### src/rtl/rtlinf_read_sequencer_pkg.sv
// Shared RTLinf definitions: sequencer FSM states,
// memory read latency and default widths.
package rtlinf_read_sequencer_pkg;

  typedef enum logic [1:0] {
    S_IDLE  = 2'd0,
    S_RUN   = 2'd1,
    S_DRAIN = 2'd2,
    S_DONE  = 2'd3
  } seq_state_e;

  localparam int MEM_READ_LATENCY = 1;

  localparam int DEF_LOG_MAX_ITERS          = 8;
  localparam int DEF_LOG_MAX_READS_PER_ITER = 8;
  localparam int DEF_LOG_MAX_ADDRESS        = 12;
  localparam int DEF_DATA_WIDTH             = 32;
  localparam int DEF_CREDITS                = 4;

endpackage

### src/rtl/rtlinf_read_sequencer_if.sv
// Sequencer bus: MEM read port plus downstream data path.
// master = sequencer side, slave = MEM/downstream side.
interface rtlinf_read_sequencer_if #(
  parameter int AW = 12,
  parameter int DW = 32
);

  logic          mem_read;
  logic [AW-1:0] mem_addr;
  logic [DW-1:0] mem_data;
  logic          mem_valid;
  logic [DW-1:0] out_data;
  logic          out_valid;
  logic          out_last;
  logic          out_pop;

  modport master (
    output mem_read,
    output mem_addr,
    input  mem_data,
    input  mem_valid,
    output out_data,
    output out_valid,
    output out_last,
    input  out_pop
  );

  modport slave (
    input  mem_read,
    input  mem_addr,
    output mem_data,
    output mem_valid,
    input  out_data,
    input  out_valid,
    input  out_last,
    output out_pop
  );

endinterface

### src/rtl/rtlinf_credit_counter.sv
// Credit counter mirroring free downstream slots.
// Ports: clk, rst, take (-1), give (+1), avail, count.
module rtlinf_credit_counter #(
  parameter int CREDITS = 4
) (
  input  logic                         clk,
  input  logic                         rst,
  input  logic                         take,
  input  logic                         give,
  output logic                         avail,
  output logic [$clog2(CREDITS+1)-1:0] count
);

  localparam int CW = $clog2(CREDITS + 1);

  // take never arrives at zero; give at full saturates
  always_ff @(posedge clk) begin
    if (rst) begin
      count <= CW'(CREDITS);
    end else if (take && !give) begin
      if (count != '0)
        count <= count - CW'(1);
    end else if (give && !take) begin
      if (count != CW'(CREDITS))
        count <= count + CW'(1);
    end
  end

  assign avail = (count != '0);

endmodule

### src/rtl/rtlinf_read_sequencer.sv
// Read sequencer for one RTLinf MEM port.
// Ports: clk, rst, configure + job fields, busy, done, bus (master).
module rtlinf_read_sequencer
  import rtlinf_read_sequencer_pkg::*;
#(
  parameter int LOG_MAX_ITERS          = DEF_LOG_MAX_ITERS,
  parameter int LOG_MAX_READS_PER_ITER = DEF_LOG_MAX_READS_PER_ITER,
  parameter int LOG_MAX_ADDRESS        = DEF_LOG_MAX_ADDRESS,
  parameter int DATA_WIDTH             = DEF_DATA_WIDTH,
  parameter int CREDITS                = DEF_CREDITS
) (
  input  logic                              clk,
  input  logic                              rst,
  input  logic                              configure,
  input  logic [LOG_MAX_ITERS-1:0]          num_iters,
  input  logic [LOG_MAX_READS_PER_ITER-1:0] num_reads_per_iter,
  input  logic [LOG_MAX_ADDRESS-1:0]        read_address,
  input  logic                              addr_restart,
  output logic                              busy,
  output logic                              done,
  rtlinf_read_sequencer_if.master           bus
);

  localparam int LI = LOG_MAX_ITERS;
  localparam int LR = LOG_MAX_READS_PER_ITER;
  localparam int LA = LOG_MAX_ADDRESS;
  localparam int CW = $clog2(CREDITS + 1);
  localparam int OW = $clog2(CREDITS + MEM_READ_LATENCY + 1);

  seq_state_e    state;
  logic [LI-1:0] nit;
  logic [LI-1:0] it_cnt;
  logic [LR-1:0] nrd;
  logic [LR-1:0] rd_cnt;
  logic [LA-1:0] base;
  logic [LA-1:0] offs;
  logic          restart;
  logic [OW-1:0] outst;
  logic [OW-1:0] outst_nxt;
  logic          last_q;
  logic          drop_q;
  logic          issue;
  logic          ret;
  logic          rd_end;
  logic          it_end;
  logic          credit_ok;
  logic [CW-1:0] credits;
  logic          unused_credits;

  rtlinf_credit_counter #(
    .CREDITS (CREDITS)
  ) u_credits (
    .clk   (clk),
    .rst   (rst),
    .take  (issue),
    .give  (bus.out_pop),
    .avail (credit_ok),
    .count (credits)
  );

  assign unused_credits = ^credits;

  assign issue  = (state == S_RUN) && credit_ok;
  assign rd_end = (rd_cnt == nrd - LR'(1));
  assign it_end = (it_cnt == nit - LI'(1));

  // a response in the cycle after reset belongs to the aborted job
  assign ret = bus.mem_valid && !drop_q;

  assign bus.mem_read = issue;
  assign bus.mem_addr = base + offs;

  always_comb begin
    outst_nxt = outst;
    if (issue && !ret)
      outst_nxt = outst + OW'(1);
    else if (!issue && ret && outst != '0)
      outst_nxt = outst - OW'(1);
  end

  always_ff @(posedge clk) begin
    if (rst) begin
      state         <= S_IDLE;
      busy          <= 1'b0;
      done          <= 1'b0;
      nit           <= '0;
      nrd           <= '0;
      base          <= '0;
      restart       <= 1'b0;
      it_cnt        <= '0;
      rd_cnt        <= '0;
      offs          <= '0;
      outst         <= '0;
      last_q        <= 1'b0;
      drop_q        <= 1'b1;
      bus.out_data  <= '0;
      bus.out_valid <= 1'b0;
      bus.out_last  <= 1'b0;
    end else begin
      done          <= 1'b0;
      drop_q        <= 1'b0;
      outst         <= outst_nxt;
      // tag rides one stage behind the read
      last_q        <= issue && rd_end;
      bus.out_valid <= ret;
      bus.out_last  <= ret && last_q;
      if (ret)
        bus.out_data <= bus.mem_data;

      unique case (state)
        S_IDLE: begin
          busy <= configure;
          if (configure) begin
            nit     <= num_iters;
            nrd     <= num_reads_per_iter;
            base    <= read_address;
            restart <= addr_restart;
            it_cnt  <= '0;
            rd_cnt  <= '0;
            offs    <= '0;
            if (num_iters == '0 ||
                num_reads_per_iter == '0)
              state <= S_DONE;
            else
              state <= S_RUN;
          end
        end
        S_RUN: begin
          if (issue) begin
            if (rd_end && restart)
              offs <= '0;
            else
              offs <= offs + LA'(1);
            if (rd_end) begin
              rd_cnt <= '0;
              it_cnt <= it_cnt + LI'(1);
              if (it_end)
                state <= S_DRAIN;
            end else begin
              rd_cnt <= rd_cnt + LR'(1);
            end
          end
        end
        S_DRAIN: begin
          if (outst_nxt == '0)
            state <= S_DONE;
        end
        S_DONE: begin
          done  <= 1'b1;
          state <= S_IDLE;
        end
      endcase
    end
  end

endmodule

### src/flat_wrapper.sv
// flat-port wrapper written by rule: the top's interface ports become plain ports
module rtlinf_read_sequencer_flat import rtlinf_read_sequencer_pkg::*;
#(
  parameter int LOG_MAX_ITERS          = DEF_LOG_MAX_ITERS,
  parameter int LOG_MAX_READS_PER_ITER = DEF_LOG_MAX_READS_PER_ITER,
  parameter int LOG_MAX_ADDRESS        = DEF_LOG_MAX_ADDRESS,
  parameter int DATA_WIDTH             = DEF_DATA_WIDTH,
  parameter int CREDITS                = DEF_CREDITS
)
  (clk, rst, configure, num_iters, num_reads_per_iter, read_address, addr_restart, busy, done, bus_mem_read, bus_mem_addr, bus_mem_data, bus_mem_valid, bus_out_data, bus_out_valid, bus_out_last, bus_out_pop);
  rtlinf_read_sequencer_if #(.AW((12)), .DW((32))) bus_i ();
  input  logic clk;
  input  logic rst;
  input  logic configure;
  input  logic [LOG_MAX_ITERS-1:0] num_iters;
  input  logic [LOG_MAX_READS_PER_ITER-1:0] num_reads_per_iter;
  input  logic [LOG_MAX_ADDRESS-1:0] read_address;
  input  logic addr_restart;
  output logic busy;
  output logic done;
  output wire logic [$bits(bus_i.mem_read)-1:0] bus_mem_read;
  output wire logic [$bits(bus_i.mem_addr)-1:0] bus_mem_addr;
  input wire logic [$bits(bus_i.mem_data)-1:0] bus_mem_data;
  input wire logic [$bits(bus_i.mem_valid)-1:0] bus_mem_valid;
  output wire logic [$bits(bus_i.out_data)-1:0] bus_out_data;
  output wire logic [$bits(bus_i.out_valid)-1:0] bus_out_valid;
  output wire logic [$bits(bus_i.out_last)-1:0] bus_out_last;
  input wire logic [$bits(bus_i.out_pop)-1:0] bus_out_pop;
  assign bus_mem_read = bus_i.mem_read;
  assign bus_mem_addr = bus_i.mem_addr;
  assign bus_i.mem_data = bus_mem_data;
  assign bus_i.mem_valid = bus_mem_valid;
  assign bus_out_data = bus_i.out_data;
  assign bus_out_valid = bus_i.out_valid;
  assign bus_out_last = bus_i.out_last;
  assign bus_i.out_pop = bus_out_pop;
  rtlinf_read_sequencer #(.LOG_MAX_ITERS(LOG_MAX_ITERS), .LOG_MAX_READS_PER_ITER(LOG_MAX_READS_PER_ITER), .LOG_MAX_ADDRESS(LOG_MAX_ADDRESS), .DATA_WIDTH(DATA_WIDTH), .CREDITS(CREDITS)) u_core (.clk(clk), .rst(rst), .configure(configure), .num_iters(num_iters), .num_reads_per_iter(num_reads_per_iter), .read_address(read_address), .addr_restart(addr_restart), .busy(busy), .done(done), .bus(bus_i));
endmodule
### config.mk
export PLATFORM = ihp-sg13g2
export DESIGN_NAME = rtlinf_read_sequencer_flat
export DESIGN_NICKNAME = d
export VERILOG_FILES = /design/src/rtl/rtlinf_read_sequencer_pkg.sv /design/src/rtl/rtlinf_read_sequencer_if.sv /design/src/rtl/rtlinf_credit_counter.sv /design/src/rtl/rtlinf_read_sequencer.sv /design/src/flat_wrapper.sv
export SDC_FILE = /design/constraint.sdc
export NUM_CORES = 1
export LEC_CHECK = 0
export ABC_AREA = 1
export BUFFER_PORTS_ARGS = -buffer_cell sg13g2_buf_2
export CORE_AREA = 18 18 219 222
export DETAILED_ROUTE_END_ITERATION = 8
export DIE_AREA = 0 0 237 240
export GPL_ROUTABILITY_DRIVEN = 0
export PLACE_DENSITY = 0.51
export SYNTH_ARGS = -nofsm -noshare
export SYNTH_HDL_FRONTEND = slang
export SYNTH_SLANG_ARGS = --single-unit
export TNS_END_PERCENT = 30
### constraint.sdc
create_clock -name clk -period 1.9 [get_ports clk]
set_input_delay 0.095 -clock clk [delete_from_list [all_inputs] [get_ports clk]]
set_output_delay 0.095 -clock clk [all_outputs]
set_load 0.02 [all_outputs]
* Word level (Yosys, flattened, before mapping) *
Index checks and enable logic that the tools add are counted.

word-level totals
  bits in registers = 103
  bits in latches = 0
  memory bits (read-only) = 0
  memories = 0
  bits of input ports = 66
  memory bits (writable) = 0

operators by class
  equality and inequality tests = 12
  bitwise logic cells = 0
  $mul = 0
  mux-type cells = 26
  shifts and indexed selects = 0
  reduce and logical (&&, ||, !) cells = 29
  add/subtract/negate cells = 10
  $lt $le $gt $ge = 0
  div/mod/pow operators = 0

operators by type and width
  cell                                                   count
  2-to-1 mux 8 bit                                       5
  2-to-1 mux 12 bit                                      3
  case mux 8 bit (2 select lines)                        2
  case mux 12 bit (2 select lines)                       1
  2-to-1 mux 3 bit                                       6
  adder 8 x 1 -> 8 bit, second input constant            2
  equality test 8 bit                                    2
  logical NOT 8 bit                                      2
  subtractor 8 x 1 -> 8 bit, second input constant       2
  adder 12 x 1 -> 12 bit, second input constant          1
  adder 12 bit                                           1
  2-to-1 mux 2 bit                                       6
  logical AND 1 bit                                      10
  inequality test 2 x 1 -> 1 bit, second input constant  5
  case mux 2 bit (4 select lines)                        1
  adder 3 x 1 -> 3 bit, second input constant            2
  AND reduction 3 bit                                    2
  nonzero test 2 bit                                     3
  nonzero test 3 bit                                     2
  subtractor 3 x 1 -> 3 bit, second input constant       2
  AND reduction 5 bit                                    1
  equality test 2 bit, second input constant             2
  logical NOT 1 bit                                      4
  AND reduction 4 bit                                    1
  8 further kinds                                        9

* Depth between registers and ports, before layout *
Gate-level depths: netlist (run 1).

  word-level depth = 10
  mapped depth = 18

* By module *
From an unflattened synthesis (run 1), not the netlist that was laid out.

second synthesis, totals
  cell total of the unflattened synthesis = 654
  area total of the unflattened synthesis = 9788.6 sq um

modules (own cells, without submodules)
  module                 area each (sq um)  sequential area each (sq um)  instances  cells an instance
  rtlinf_read_sequencer  9404.0             4898.9                        1          623
  rtlinf_credit_counter  384.7              147.0                         1          31

* Worst setup path after synthesis (run 1) *
No wires, ideal clock.

  path type = register -> output
  start = register u_core.offs[0]
  end = output port bus_mem_addr[11]
  data required time = 1.805 ns
  slack = 0.519 ns
  cell stages (with the launch flop) = 19
  arrival time = 1.286 ns
  cell sequence = dfrbpq_1 -> buf_8 -> nand2_2 -> o21ai_1 -> nand2_1 -> nand2_2 -> nand2_2 -> nand2_2 -> nand2_2 -> nand2_2 -> nand2_1 -> nand2_2 -> nand3_1 -> nand2_2 -> nand3_1 -> nand2_2 -> nand2_1 -> nand2_1 -> nand2_1

between the ends
  longest elaborated chain between the ends = 1

RTL lines
  item                    RTL line                      source
  from (decl)             rtlinf_read_sequencer.sv:36   logic [LA-1:0] offs;
  from (signal assigned)  rtlinf_read_sequencer.sv:133  offs <= offs + LA'(1);
  adder 12 bit            rtlinf_read_sequencer.sv:71   assign bus.mem_addr = base + offs;
  to (decl)               flat_wrapper.sv:22            output wire logic [$bits(bus_i.mem_addr)-1:0] bus_mem_addr;

Every way passes these cells.

* Final worst setup path (run 1) *
  start = register u_core.base[0]
  end = output port bus_mem_addr[10]

between the ends
  longest elaborated chain between the ends = 1

RTL lines
  item                    RTL line                      source
  from (decl)             rtlinf_read_sequencer.sv:35   logic [LA-1:0] base;
  from (signal assigned)  rtlinf_read_sequencer.sv:116  base <= read_address;
  adder 12 bit            rtlinf_read_sequencer.sv:71

Every way passes these cells.

==> flow_metrics.tcl, run 1 <==
set metrics [dict create \
    outcome "complete, but fails checks" \
    violations "fanout limit" \
    fp.dieH_um 240 \
    fill_cells 2651 \
    cellPowerDensity_nw_per_um2 512.8 \
    cp_num_buf_inv 1 \
    synth_seq_area_share 0.5084 \
    first_global_vias 5147 \
    cellLeakagePower_uw 1.741 \
    cts_root_buffer "buf_8" \
    nets 1039 \
    finalWirelength_mm 20.17 \
    ios 115 \
    holdPathStages 3 \
    min_period_over_period 0.9440 \
    port_buffers 114 \
    drv_fanout 1 \
    rows 53 \
    grt_first_pass_wirelength_mm 31.72 \
    grt_use_total 0.04790 \
    holdWs_ns 0.01910 \
    die-area_um2 56880 \
    grt_max_degree 17 \
    post-route-drc-count 0 \
    r2r_slack_ns 0.28 \
    holdCritPathClass "in2reg" \
    area_growth_pct 36.03 \
    cts_tree "done" \
    cts.sinks 103 \
    tightest_slew_ns 0.2514 \
    r2r_cells 11 \
    drtIter0Drc 194 \
    finalHoldViolations 0 \
    rsz0062_at_grt "true" \
    slew_headroom 0.8997 \
    ys_warn_count 1 \
    rr_startpoint "u_core.state[1]" \
    layout-drive-gt1-share 0.1888 \
    final_util 0.3359 \
    synth.avg_cell_area_um2 14.86 \
    end_kind "output port" \
    cts_buffers 17 \
    drt_pass1_iterations 4 \
    ys_ff_latch 103 \
    period_minus_slack_ns 1.794 \
    vias 4881 \
    crit_path_start "u_core.base[0]" \
    dp_hpwl_mm 15.87 \
    maxCapViolCount 0 \
    synth_cell_types 34 \
    antenna_found_initial 0 \
    wl_per_cell_um 20.58 \
    critPathMaxStageDelay_ns 0.20 \
    criticalPathCategory "reg2out" \
    cts.clk_slew.worst_paths_ns 0.03 \
    synthesis.area_um2 9925 \
    fp.dieW_um 237 \
    clk_latency_ns 0.30 \
    cts_max_path_buffers 2 \
    grt_overflow 0 \
    fin_cells 980 \
    dp_cells 894 \
    crit_path_start_kind "flop" \
    cp.arrival_ns 1.70 \
    htreeDepth 4 \
    critPathMostFrequentCell "nand2_2" \
    core_um2 40200 \
    slowest_stage "dfrbpq_2" \
    n_antenna_cell 0 \
    r2r-end "u_core.rd_cnt[7]" \
    fin_worst_skew_ns 0.006156 \
    nWellTaps 0 \
    min_from "num_reads_per_iter[0]" \
    crit_chain "nand2_2 -> o21ai_1 -> nand2_1 -> nand2_2 -> nand2_2 -> nand2_2 -> nand2_2 -> nand2_2 -> o21ai_1 -> o21ai_1 -> nand3_1 -> nand2_2 -> nand2_2 -> nand2_1 -> nand2_1 -> buf_2" \
    netlist_instances 668 \
    maxSlewViolCount 0 \
    ant_nets 0 \
    path_max_fanout 3 \
    power_uw 6923 \
    initial_utilization 0.2469 \
    synth_ff_type "dfrbpq_1" \
    critPathTopFamily "simple AND/OR/NAND/NOR gates" \
    worstHoldEndpoint "u_core.nrd[0]" \
    setup_viol 0 \
    max_freq_mhz 557.6 \
    required_ns 1.80 \
    vdd_drop_max_mv 17.75 \
    routed_via_density 4.981 \
]
layout by cell type, fill, tap and decap left out, drive strengths merged:
master / count
nand3b: 1
a22oi: 4
nor4: 7
nor3: 15
and3: 2
and2: 5
xnor2: 21
nand2: 78
a21oi: 92
a21o: 1
buf: 173
or2: 1
nand3: 16
tiehi: 103
nor2b: 13
nor2: 61
dlygate4sd3: 55
nand2b: 9
mux2: 1
o21ai: 83
a221oi: 1
inv: 118
nand4: 3
xor2: 14
dfrbpq: 103
area by class of cell:
| cell class | instances | area, um2 | share of cell area |
|---|---|---|---|
| repair buffers | 211 | 2252 | 0.1668 |
| clock inverters | 9 | 48.99 | 0.003629 |
| tie cells | 103 | 747.5 | 0.05537 |
| inverters | 109 | 604.2 | 0.04475 |
| multi-input cells | 428 | 4046 | 0.2997 |
| clock buffers | 17 | 749.3 | 0.05550 |
| flip-flops and latches | 103 | 5053 | 0.3743 |
worst min-delay path: stages:
cell	delay (ns)
buf_2	0.07
o21ai_1	0.09
a21oi_1	0.03
power by group:
group | total, uW | internal [uW] | switching (uW)
sequential | 3480 | 3330 | 142
combinational | 1500 | 595 | 902
clock | 1950 | 1280 | 672
total | 6920 | 5210 | 1720
sequential cells by signal, summed over array words and instances (netlist names), 2 cells and up:
name and flops:
u_core.nit 8, u_core.rd_cnt 8, u_core.it_cnt 8, u_core.bus.out_data 32
u_core.u_credits.count 3, u_core.offs 12, u_core.base 12, u_core.outst 3
u_core.nrd 8, u_core.state 2
worst max path at each step:
stage | slack (ns) | cells after the start | endpoint
floorplan | 0.52 | 18 | bus_mem_addr[11]
global placement | 0.28 | 11 | u_core.rd_cnt[7]
detailed placement | 0.27 | 10 | u_core.offs[10]
CTS | 0.007 | 16 | bus_mem_addr[10]
global route | -0.11 | 15 | bus_mem_addr[10]
finish | 0.11 | 16 | bus_mem_addr[10]
repair_timing:
item                       CTS  global route
setup endpoints to repair    1             4
setup buffers                0             5
pin swaps                    1             8
hold endpoints to repair    54             1
gates cloned                 0             0
hold buffers                54             1
gates resized for setup      1             5
stage by stage:
step | area, um2 | setup TNS [ns] | worst slack, ns
2_1_floorplan | 10670 | 0 | 0.5189
3_3_place_gp | 11750 | 0 | 0.2763
3_5_place_dp | 11750 | 0 | 0.2745
4_1_cts | 13440 | 0 | 0.006999
5_1_grt | 13500 | -0.1938 | -0.1076
6_report | 13500 | 0 | 0.1065
layer usage:
metal,wire (um),track usage,vias up
Metal5,0,0,-
Metal4,44,0,0
Metal3,9972,0.08824,16
Metal2,10150,0.1044,2112
Metal1,-,-,2753
kinds of logic after synthesis:
| kind of cell | synth area share |
|---|---|
| buffers and inverters | 0.08391 |
| AO/OA/AOI/OAI | 0.1678 |
| XOR/XNOR | 0.05119 |
| AND/OR/NAND/NOR | 0.1861 |
| other | 0.0007313 |
| flip-flops | 0.5084 |
| multiplexers | 0.001828 |
cell usage after synthesis (13+ instances only):
cell	n	area, um2
nand2_2	16	174.2
nor2_1	48	348.4
o21ai_1	83	753.0
xnor2_1	21	304.8
nand2_1	62	450.0
nand3_1	16	145.2
nor2_2	13	141.5
buf_1	23	166.9
xor2_1	14	203.2
inv_1	105	571.5
dfrbpq_1	103	5046
a21oi_1	91	825.6
(Power assumes the default switching activity.)
==> run 2, diff against run 1 <==
--- a/config.mk
+++ b/config.mk
@@ -7,12 +7,13 @@
 export LEC_CHECK = 0
 export ABC_AREA = 1
 export BUFFER_PORTS_ARGS = -buffer_cell sg13g2_buf_2
-export CORE_AREA = 18 18 219 222
+export CORE_AREA = 18 18 217 220
 export DETAILED_ROUTE_END_ITERATION = 8
-export DIE_AREA = 0 0 237 240
+export DIE_AREA = 0 0 235 238
 export GPL_ROUTABILITY_DRIVEN = 0
 export PLACE_DENSITY = 0.51
 export SYNTH_ARGS = -nofsm -noshare
 export SYNTH_HDL_FRONTEND = slang
+export SYNTH_HIERARCHICAL = 1
 export SYNTH_SLANG_ARGS = --single-unit
 export TNS_END_PERCENT = 30
==> run 2 against run 1 <==
The flow still finishes with violations (fanout limit); via count down 1.9%; register-to-register slack worse by 0.19 ns; cell count up 0.51%; highest routed layer unchanged; clock power about the same; critical path type is now reg2reg; sequential power up 3%; clock skew about the same.
==> flow_metrics.tcl, run 2 <==
set metrics [dict create \
    outcome "complete, but fails checks" \
    violations "fanout limit" \
    core_um2 39810 \
    rr_startpoint "u_core/state[1]" \
    grt_first_pass_wirelength_mm 30.66 \
    crit_path_start_kind "flop" \
    finalWirelength_mm 20.16 \
    largest-register "u_core/bus.out_data" \
    ys_ff_latch 103 \
    power_uw 7262 \
    cts.clk_slew.worst_paths_ns 0.03 \
    r2r_slack_ns 0.09 \
    seq_area_um2 5053 \
    synth_area_leader_cell "dfrbpq_1" \
    fin_worst_skew_ns 0.006419 \
    multi_input_area_um2 3968 \
    synthesis.area_um2 9789 \
    min_period_over_period 0.9516 \
    path_max_fanout 4 \
    pre_cts_ws_ns 0.1014 \
    routed_via_density 4.862 \
    clk_latency_ns 0.30 \
    finalHoldViolations 0 \
    die-area_um2 55930 \
    r2r-end "u_core/offs[11]" \
    synth-xor-area-share 0.06821 \
    metal3_length_mm 8.870 \
    p_clk_frac 0.268 \
    tightest_slew_ns 0.2711 \
    synth.most_common_cell "dfrbpq_1" \
    fin_cells 985 \
    wl_metal2_mm 11.18 \
    grt_use_total 0.04766 \
    synth.avg_cell_area_um2 14.97 \
    vias 4789 \
    vdd_drop_max_mv 15.63 \
    wl_metal4_um 102 \
    period_minus_slack_ns 1.808 \
    slowest_stage "dfrbpq_1" \
    crit_path_start "u_core/state[1]" \
    max_freq_mhz 553.1 \
    yosys-mux-area-fraction 0.001854 \
    netlist_instances 654 \
    required_ns 2.08 \
    pwr-share-comb 0.240 \
    crit_chain "nor2_2 -> nand2_1 -> inv_1 -> nor2_2 -> inv_4 -> nand2_2 -> inv_4 -> nand3_1 -> nor2_2 -> and2_1 -> nand3_1 -> nand2b_2 -> nor2_2 -> nand2_2 -> nor2_2 -> nor2_2 -> nor3_2" \
    holdCritPathClass "in2reg" \
    cts_max_path_buffers 2 \
    grt_max_degree 17 \
    dp_cells 888 \
    drtIter0Drc 117 \
    maxSlewViolCount 0 \
    initial_utilization 0.2459 \
    setup_ws_ns 0.09204 \
    cp-endpoint "u_core/offs[11]" \
    cellLeakagePower_uw 1.707 \
    setup_viol 0 \
    critPathMaxStageDelay_ns 0.25 \
    grt_overflow 0 \
    rsz0062_at_grt "true" \
    largest_register_ffs 32 \
    htreeDepth 4 \
    synth_ff_type "dfrbpq_1" \
    drt_pass1_iterations 4 \
    p_int_uw 5405 \
    top_regs "u_core/bus.out_data: 32 flops, u_core/base: 12 flops, u_core/offs: 12 flops" \
    n_antenna_cell 0 \
    nWellTaps 0 \
    cellPowerDensity_nw_per_um2 534.3 \
    synth-simple-area-share 0.1703 \
    rows 53 \
    cts_root_buffer "buf_8" \
    r2r_cells 17 \
    fp.dieH_um 238 \
    critPathMostFrequentCell "nor2_2" \
    ant_nets 0 \
    ys_warn_count 5 \
    fp.dieW_um 235 \
    synth-compound-area-share 0.1601 \
    seqPwrFrac 0.493 \
    synth_area_leaders "dfrbpq_1, a21oi_1, o21ai_1" \
    cts_tree "done" \
    slew_headroom 0.8919 \
    synth_comb_area_leader "simple AND/OR/NAND/NOR gates" \
    final_common_cell "buf_2" \
    drv_fanout 1 \
    port_buffers 114 \
    antenna_found_initial 0 \
    dp_hpwl_mm 16.00 \
    final_util 0.3414 \
    area_growth_pct 38.87 \
    criticalPathCategory "reg2reg" \
    cts_buffers 17 \
    nets 1044 \
    post-route-drc-count 0 \
    first_global_vias 4860 \
    ios 115 \
    yosys-top-cells-count "dfrbpq_1, inv_1, a21oi_1, o21ai_1, nand2_1" \
    final_cell_mix "buf_2, inv_1, tiehi, dfrbpq_1, a21oi_1" \
    synth_cell_types 32 \
    synth_seq_area_share 0.5155 \
    cp.arrival_ns 1.99 \
    cts.sinks 103 \
    end_kind "flop" \
    synth_top_area_frac 0.5155 \
    maxCapViolCount 0 \
    switching_share 0.2555 \
    layout-drive-gt1-share 0.1756 \
    wl_per_cell_um 20.46 \
    switchingPower_uw 1855 \
    fill_cells 2659 \
]
[run 2: cell count changes in the layout (fill, tap and decap cells not counted), moves of 3 or more]
cell,before,now
buf_1,37,55
inv_1,114,111
nand2_1,60,50
nand2b_1,9,15
nor2_1,48,44
nor2_2,13,10
nor2b_1,11,8
nor3_1,9,21
nor3_2,6,1
nor4_1,7,4
o21ai_1,83,78
xnor2_1,21,33
[run 2: kinds of logic after synthesis]
group                  after synthesis
other                                2
AND/OR/NAND/NOR                    198
buffers and inverters              132
multiplexers                         1
XOR/XNOR                            46
AO/OA/AOI/OAI                      172
flip-flops                         103
[run 2: area by class of cell]
cell class                      count  share of cell area
Clock inverter                      9            0.003604
Tie cell                          103             0.05499
Inverter                          107             0.04511
Multi-Input combinational cell    417              0.2919
Sequential cell                   103              0.3717
Clock buffer                       17             0.05513
Timing Repair Buffer              229              0.1775
[run 2: routing by layer]
| metal | part of all wire | global-route usage |
|---|---|---|
| Metal5 | 0 | 0 |
| Metal4 | 0.0051 | 0 |
| Metal3 | 0.44 | 0.07912 |
| Metal2 | 0.55 | 0.1147 |
[run 2: critical path: cells and delay by family (launching register included)]
kind	cells	cell delay, ns
buffers and inverters	3	0.12
DFF	1	0.25
and+or+nand+nor	14	1.32
[run 2: what timing repair did]
item / in CTS / in global routing
pin swaps: 4 / 11
setup buffers: 3 / 12
cloned: 0 / 0
setup endpoints to repair: 4 / 30
hold buffers: 51 / 5
hold endpoints to repair: 51 / 5
resized for setup: 9 / 11
[run 2: per-stage QoR]
stage	cell area [um2]	hold slack, ns	TNS (ns)
2_1_floorplan	10520	0.1272	0
3_3_place_gp	11710	0.2738	0
3_5_place_dp	11710	0.2781	0
4_1_cts	13390	0.001281	0
5_1_grt	13590	0.01069	-0.2071
6_report	13590	0.02867	0
[run 2: how the worst min path moves through the flow]
stage | start | to | cells after the start
global route | num_iters[6] | u_core/nit[6] | 3
CTS | num_reads_per_iter[5] | u_core/nrd[5] | 3
detailed placement | u_core/bus.out_data[18] | u_core/bus.out_data[18] | 2
floorplan | rst | u_core/drop_q | 0
global placement | u_core/bus.out_data[26] | u_core/bus.out_data[26] | 2
finish | bus_mem_data[7] | u_core/bus.out_data[7] | 3
[run 2: power groups by stage]
| stage | registers [uW] | clock network (uW) | logic [uW] |
|---|---|---|---|
| 5_1_grt | 3600 | 2080 | 1970 |
| 3_5_place_dp | 3610 | 0 | 1640 |
| 6_report | 3580 | 1940 | 1740 |
| 3_3_place_gp | 3600 | 0 | 1640 |
| 2_1_floorplan | 3590 | 0 | 1130 |
| 4_1_cts | 3580 | 2010 | 1730 |
==> run 3, diff against run 2 <==
==> constraint.sdc (replaced) <==
create_clock -name clk -period 2.2 [get_ports clk]
set_input_delay 0.11 -clock clk [delete_from_list [all_inputs] [get_ports clk]]
set_output_delay 0.11 -clock clk [all_outputs]
set_load 0.02 [all_outputs]
==> run 3 against run 2 <==
The run still ends with fanout limit unresolved; first-iteration DRC count is 13% lower; register-to-register slack improved by 0.097 ns; die area stayed put; flip-flop and latch count unchanged; global-route usage is essentially flat; sequential power decreased by 14%; critical path depth fell by 5; hold slack got worse by 0.0073 ns; clock skew decreased by 0.0012 ns; cell count decreased by 5.4%; critical path type unchanged.
==> flow_metrics.tcl, run 3 (synthesized netlist as in run 2, its figures left out) <==
set metrics [dict create \
    outcome "complete, but fails checks" \
    violations "fanout limit" \
    final_cell_mix "buf_2, inv_1, dfrbpq_1, tiehi, a21oi_1" \
    setup_viol 0 \
    path_max_fanout 8 \
    criticalPathCategory "reg2reg" \
    final_util 0.3216 \
    largest-register "u_core/bus.out_data" \
    nWellTaps 0 \
    cts_root_buffer "buf_8" \
    drtIter0Drc 102 \
    antenna_found_initial 0 \
    initial_utilization 0.2459 \
    finalWirelength_mm 19.89 \
    ios 115 \
    p_int_uw 4594 \
    cts_max_path_buffers 2 \
    largest_register_ffs 32 \
    r2r_cells 12 \
    first_global_vias 4770 \
    grt_overflow 0 \
    grt_util_metal4 0 \
    p_clk_frac 0.271 \
    clk_latency_ns 0.30 \
    drv_fanout 1 \
    seqPwrFrac 0.501 \
    pwr-share-comb 0.229 \
    post-route-drc-count 0 \
    critPathTopFamily "simple AND/OR/NAND/NOR gates" \
    power_uw 6167 \
    slew_headroom 0.8869 \
    crit_path_start_kind "flop" \
    htreeDepth 4 \
    grt_use_metal3 0.08323 \
    cts.sinks 103 \
    cellLeakagePower_uw 1.741 \
    min_from "bus_mem_data[5]" \
    routed_via_density 4.878 \
    crit_chain "nor2_1 -> nand3_1 -> nor2_1 -> nand3_1 -> xnor2_1 -> nor3_1 -> nand4_1 -> nand2_2 -> nand2_1 -> o21ai_1 -> buf_4 -> nor3_1" \
    vias 4546 \
    n_antenna_cell 0 \
    grt_first_pass_wirelength_mm 30.38 \
    fin_area_um2 12800 \
    maxSlewViolCount 0 \
    grt_max_degree 17 \
    end_kind "flop" \
    nets 991 \
    cellPowerDensity_nw_per_um2 481.7 \
    grt.busiest_layer "Metal2" \
    wl_per_cell_um 21.34 \
    max_freq_mhz 497.3 \
    fill_cells 2688 \
    die-area_um2 55930 \
    tightest_slew_ns 0.2836 \
    gr-usage-metal2 0.1086 \
    switching_share 0.2547 \
    holdCritPathClass "in2reg" \
    crit_path_start "u_core/nrd[1]" \
    fp.dieW_um 235 \
    cts.clk_slew.worst_paths_ns 0.03 \
    grt_use_total 0.04745 \
    fin_setup_tns_ns 0 \
    vdd_drop_max_mv 3.698 \
    cts_tree "done" \
    period_minus_slack_ns 2.011 \
    dp_hpwl_mm 16.05 \
    finalHoldViolations 0 \
    fp.dieH_um 238 \
    cp.arrival_ns 2.19 \
    rr_startpoint "u_core/nrd[1]" \
    cp_num_cells 12 \
    cp_num_buf_inv 1 \
    rsz0062_at_grt "false" \
    port_buffers 114 \
    placed_cell_area_um2 11630 \
    min_period_over_period 0.9140 \
    switchingPower_uw 1571 \
    core_um2 39810 \
    ant_nets 0 \
    drt_pass1_iterations 4 \
    cts_buffers 17 \
    layout-drive-gt1-share 0.1663 \
    area_growth_pct 30.79 \
    fin_worst_skew_ns 0.005253 \
    critPathMaxStageDelay_ns 0.22 \
    maxCapViolCount 0 \
    final_common_cell "buf_2" \
    holdPathStages 3 \
    rows 53 \
    top_regs "u_core/bus.out_data: 32 flops, u_core/base: 12 flops, u_core/offs: 12 flops" \
    slowest_stage "o21ai_1" \
    required_ns 2.38 \
]
## run 3: cell types whose count changed in the layout (fill, tap and decap cells not counted), sizes merged
cell         before  now
buf             190  173
dlygate4sd3      56   20
## run 3: path summary, 6_finish.rpt
path	endpoint	slack [ns]
setup reg to reg	u_core/offs[3]	0.19
hold reg to reg	u_core/bus.out_last	0.27
setup / recovery	u_core/offs[3]	0.19
hold / removal	u_core/bus.out_data[5]	0.02
## run 3: power groups by stage
stage / logic [uW] / clock network, uW / registers, uW
floorplan: 980 / 0 / 3100
global placement: 1380 / 0 / 3110
detailed placement: 1390 / 0 / 3110
CTS: 1410 / 1740 / 3090
global route: 1600 / 1800 / 3110
finish: 1410 / 1670 / 3090
## run 3: cell type report
class | instances | area [um2] | share of cell area
multi-input combinational | 417 | 3928 | 0.3068
sequential | 103 | 5046 | 0.3941
timing repair buffer | 176 | 1673 | 0.1307
tie | 103 | 747.5 | 0.05839
clock inverter | 9 | 48.99 | 0.003827
inverter | 107 | 609.6 | 0.04762
clock buffer | 17 | 749.3 | 0.05853
## run 3: metal layers
layer / vias to the layer above / routed length, um
Metal5: - / 0
Metal4: 0 / 27
Metal3: 12 / 9054
Metal2: 1910 / 10810
Metal1: 2624 / -
## run 3: worst reg2reg max path: cells and delay by family (launching register included)
family / cells / stage delay [ns]
XOR/XNOR: 1 / 0.12
flip-flops: 1 / 0.19
AND/OR/NAND/NOR: 9 / 1.18
AO/OA/AOI/OAI: 1 / 0.22
buffers and inverters: 1 / 0.18
## run 3: repair_timing
item	4_1_cts	5_1_grt
setup endpoints to repair	0	11
setup buffers	0	6
hold buffers	17	3
gates resized for setup	0	2
hold endpoints to repair	17	3
## run 3: per-stage QoR
stage / worst slack (ns) / std cells / hold WS (ns)
4_1_cts: 0.1443 / 923 / 0.0008690
6_report: 0.1893 / 932 / 0.02133
2_1_floorplan: 0.3416 / 755 / 0.1422
3_3_place_gp: 0.2585 / 880 / 0.2159
3_5_place_dp: 0.1800 / 880 / 0.2193
5_1_grt: 0.005441 / 932 / 0.001243
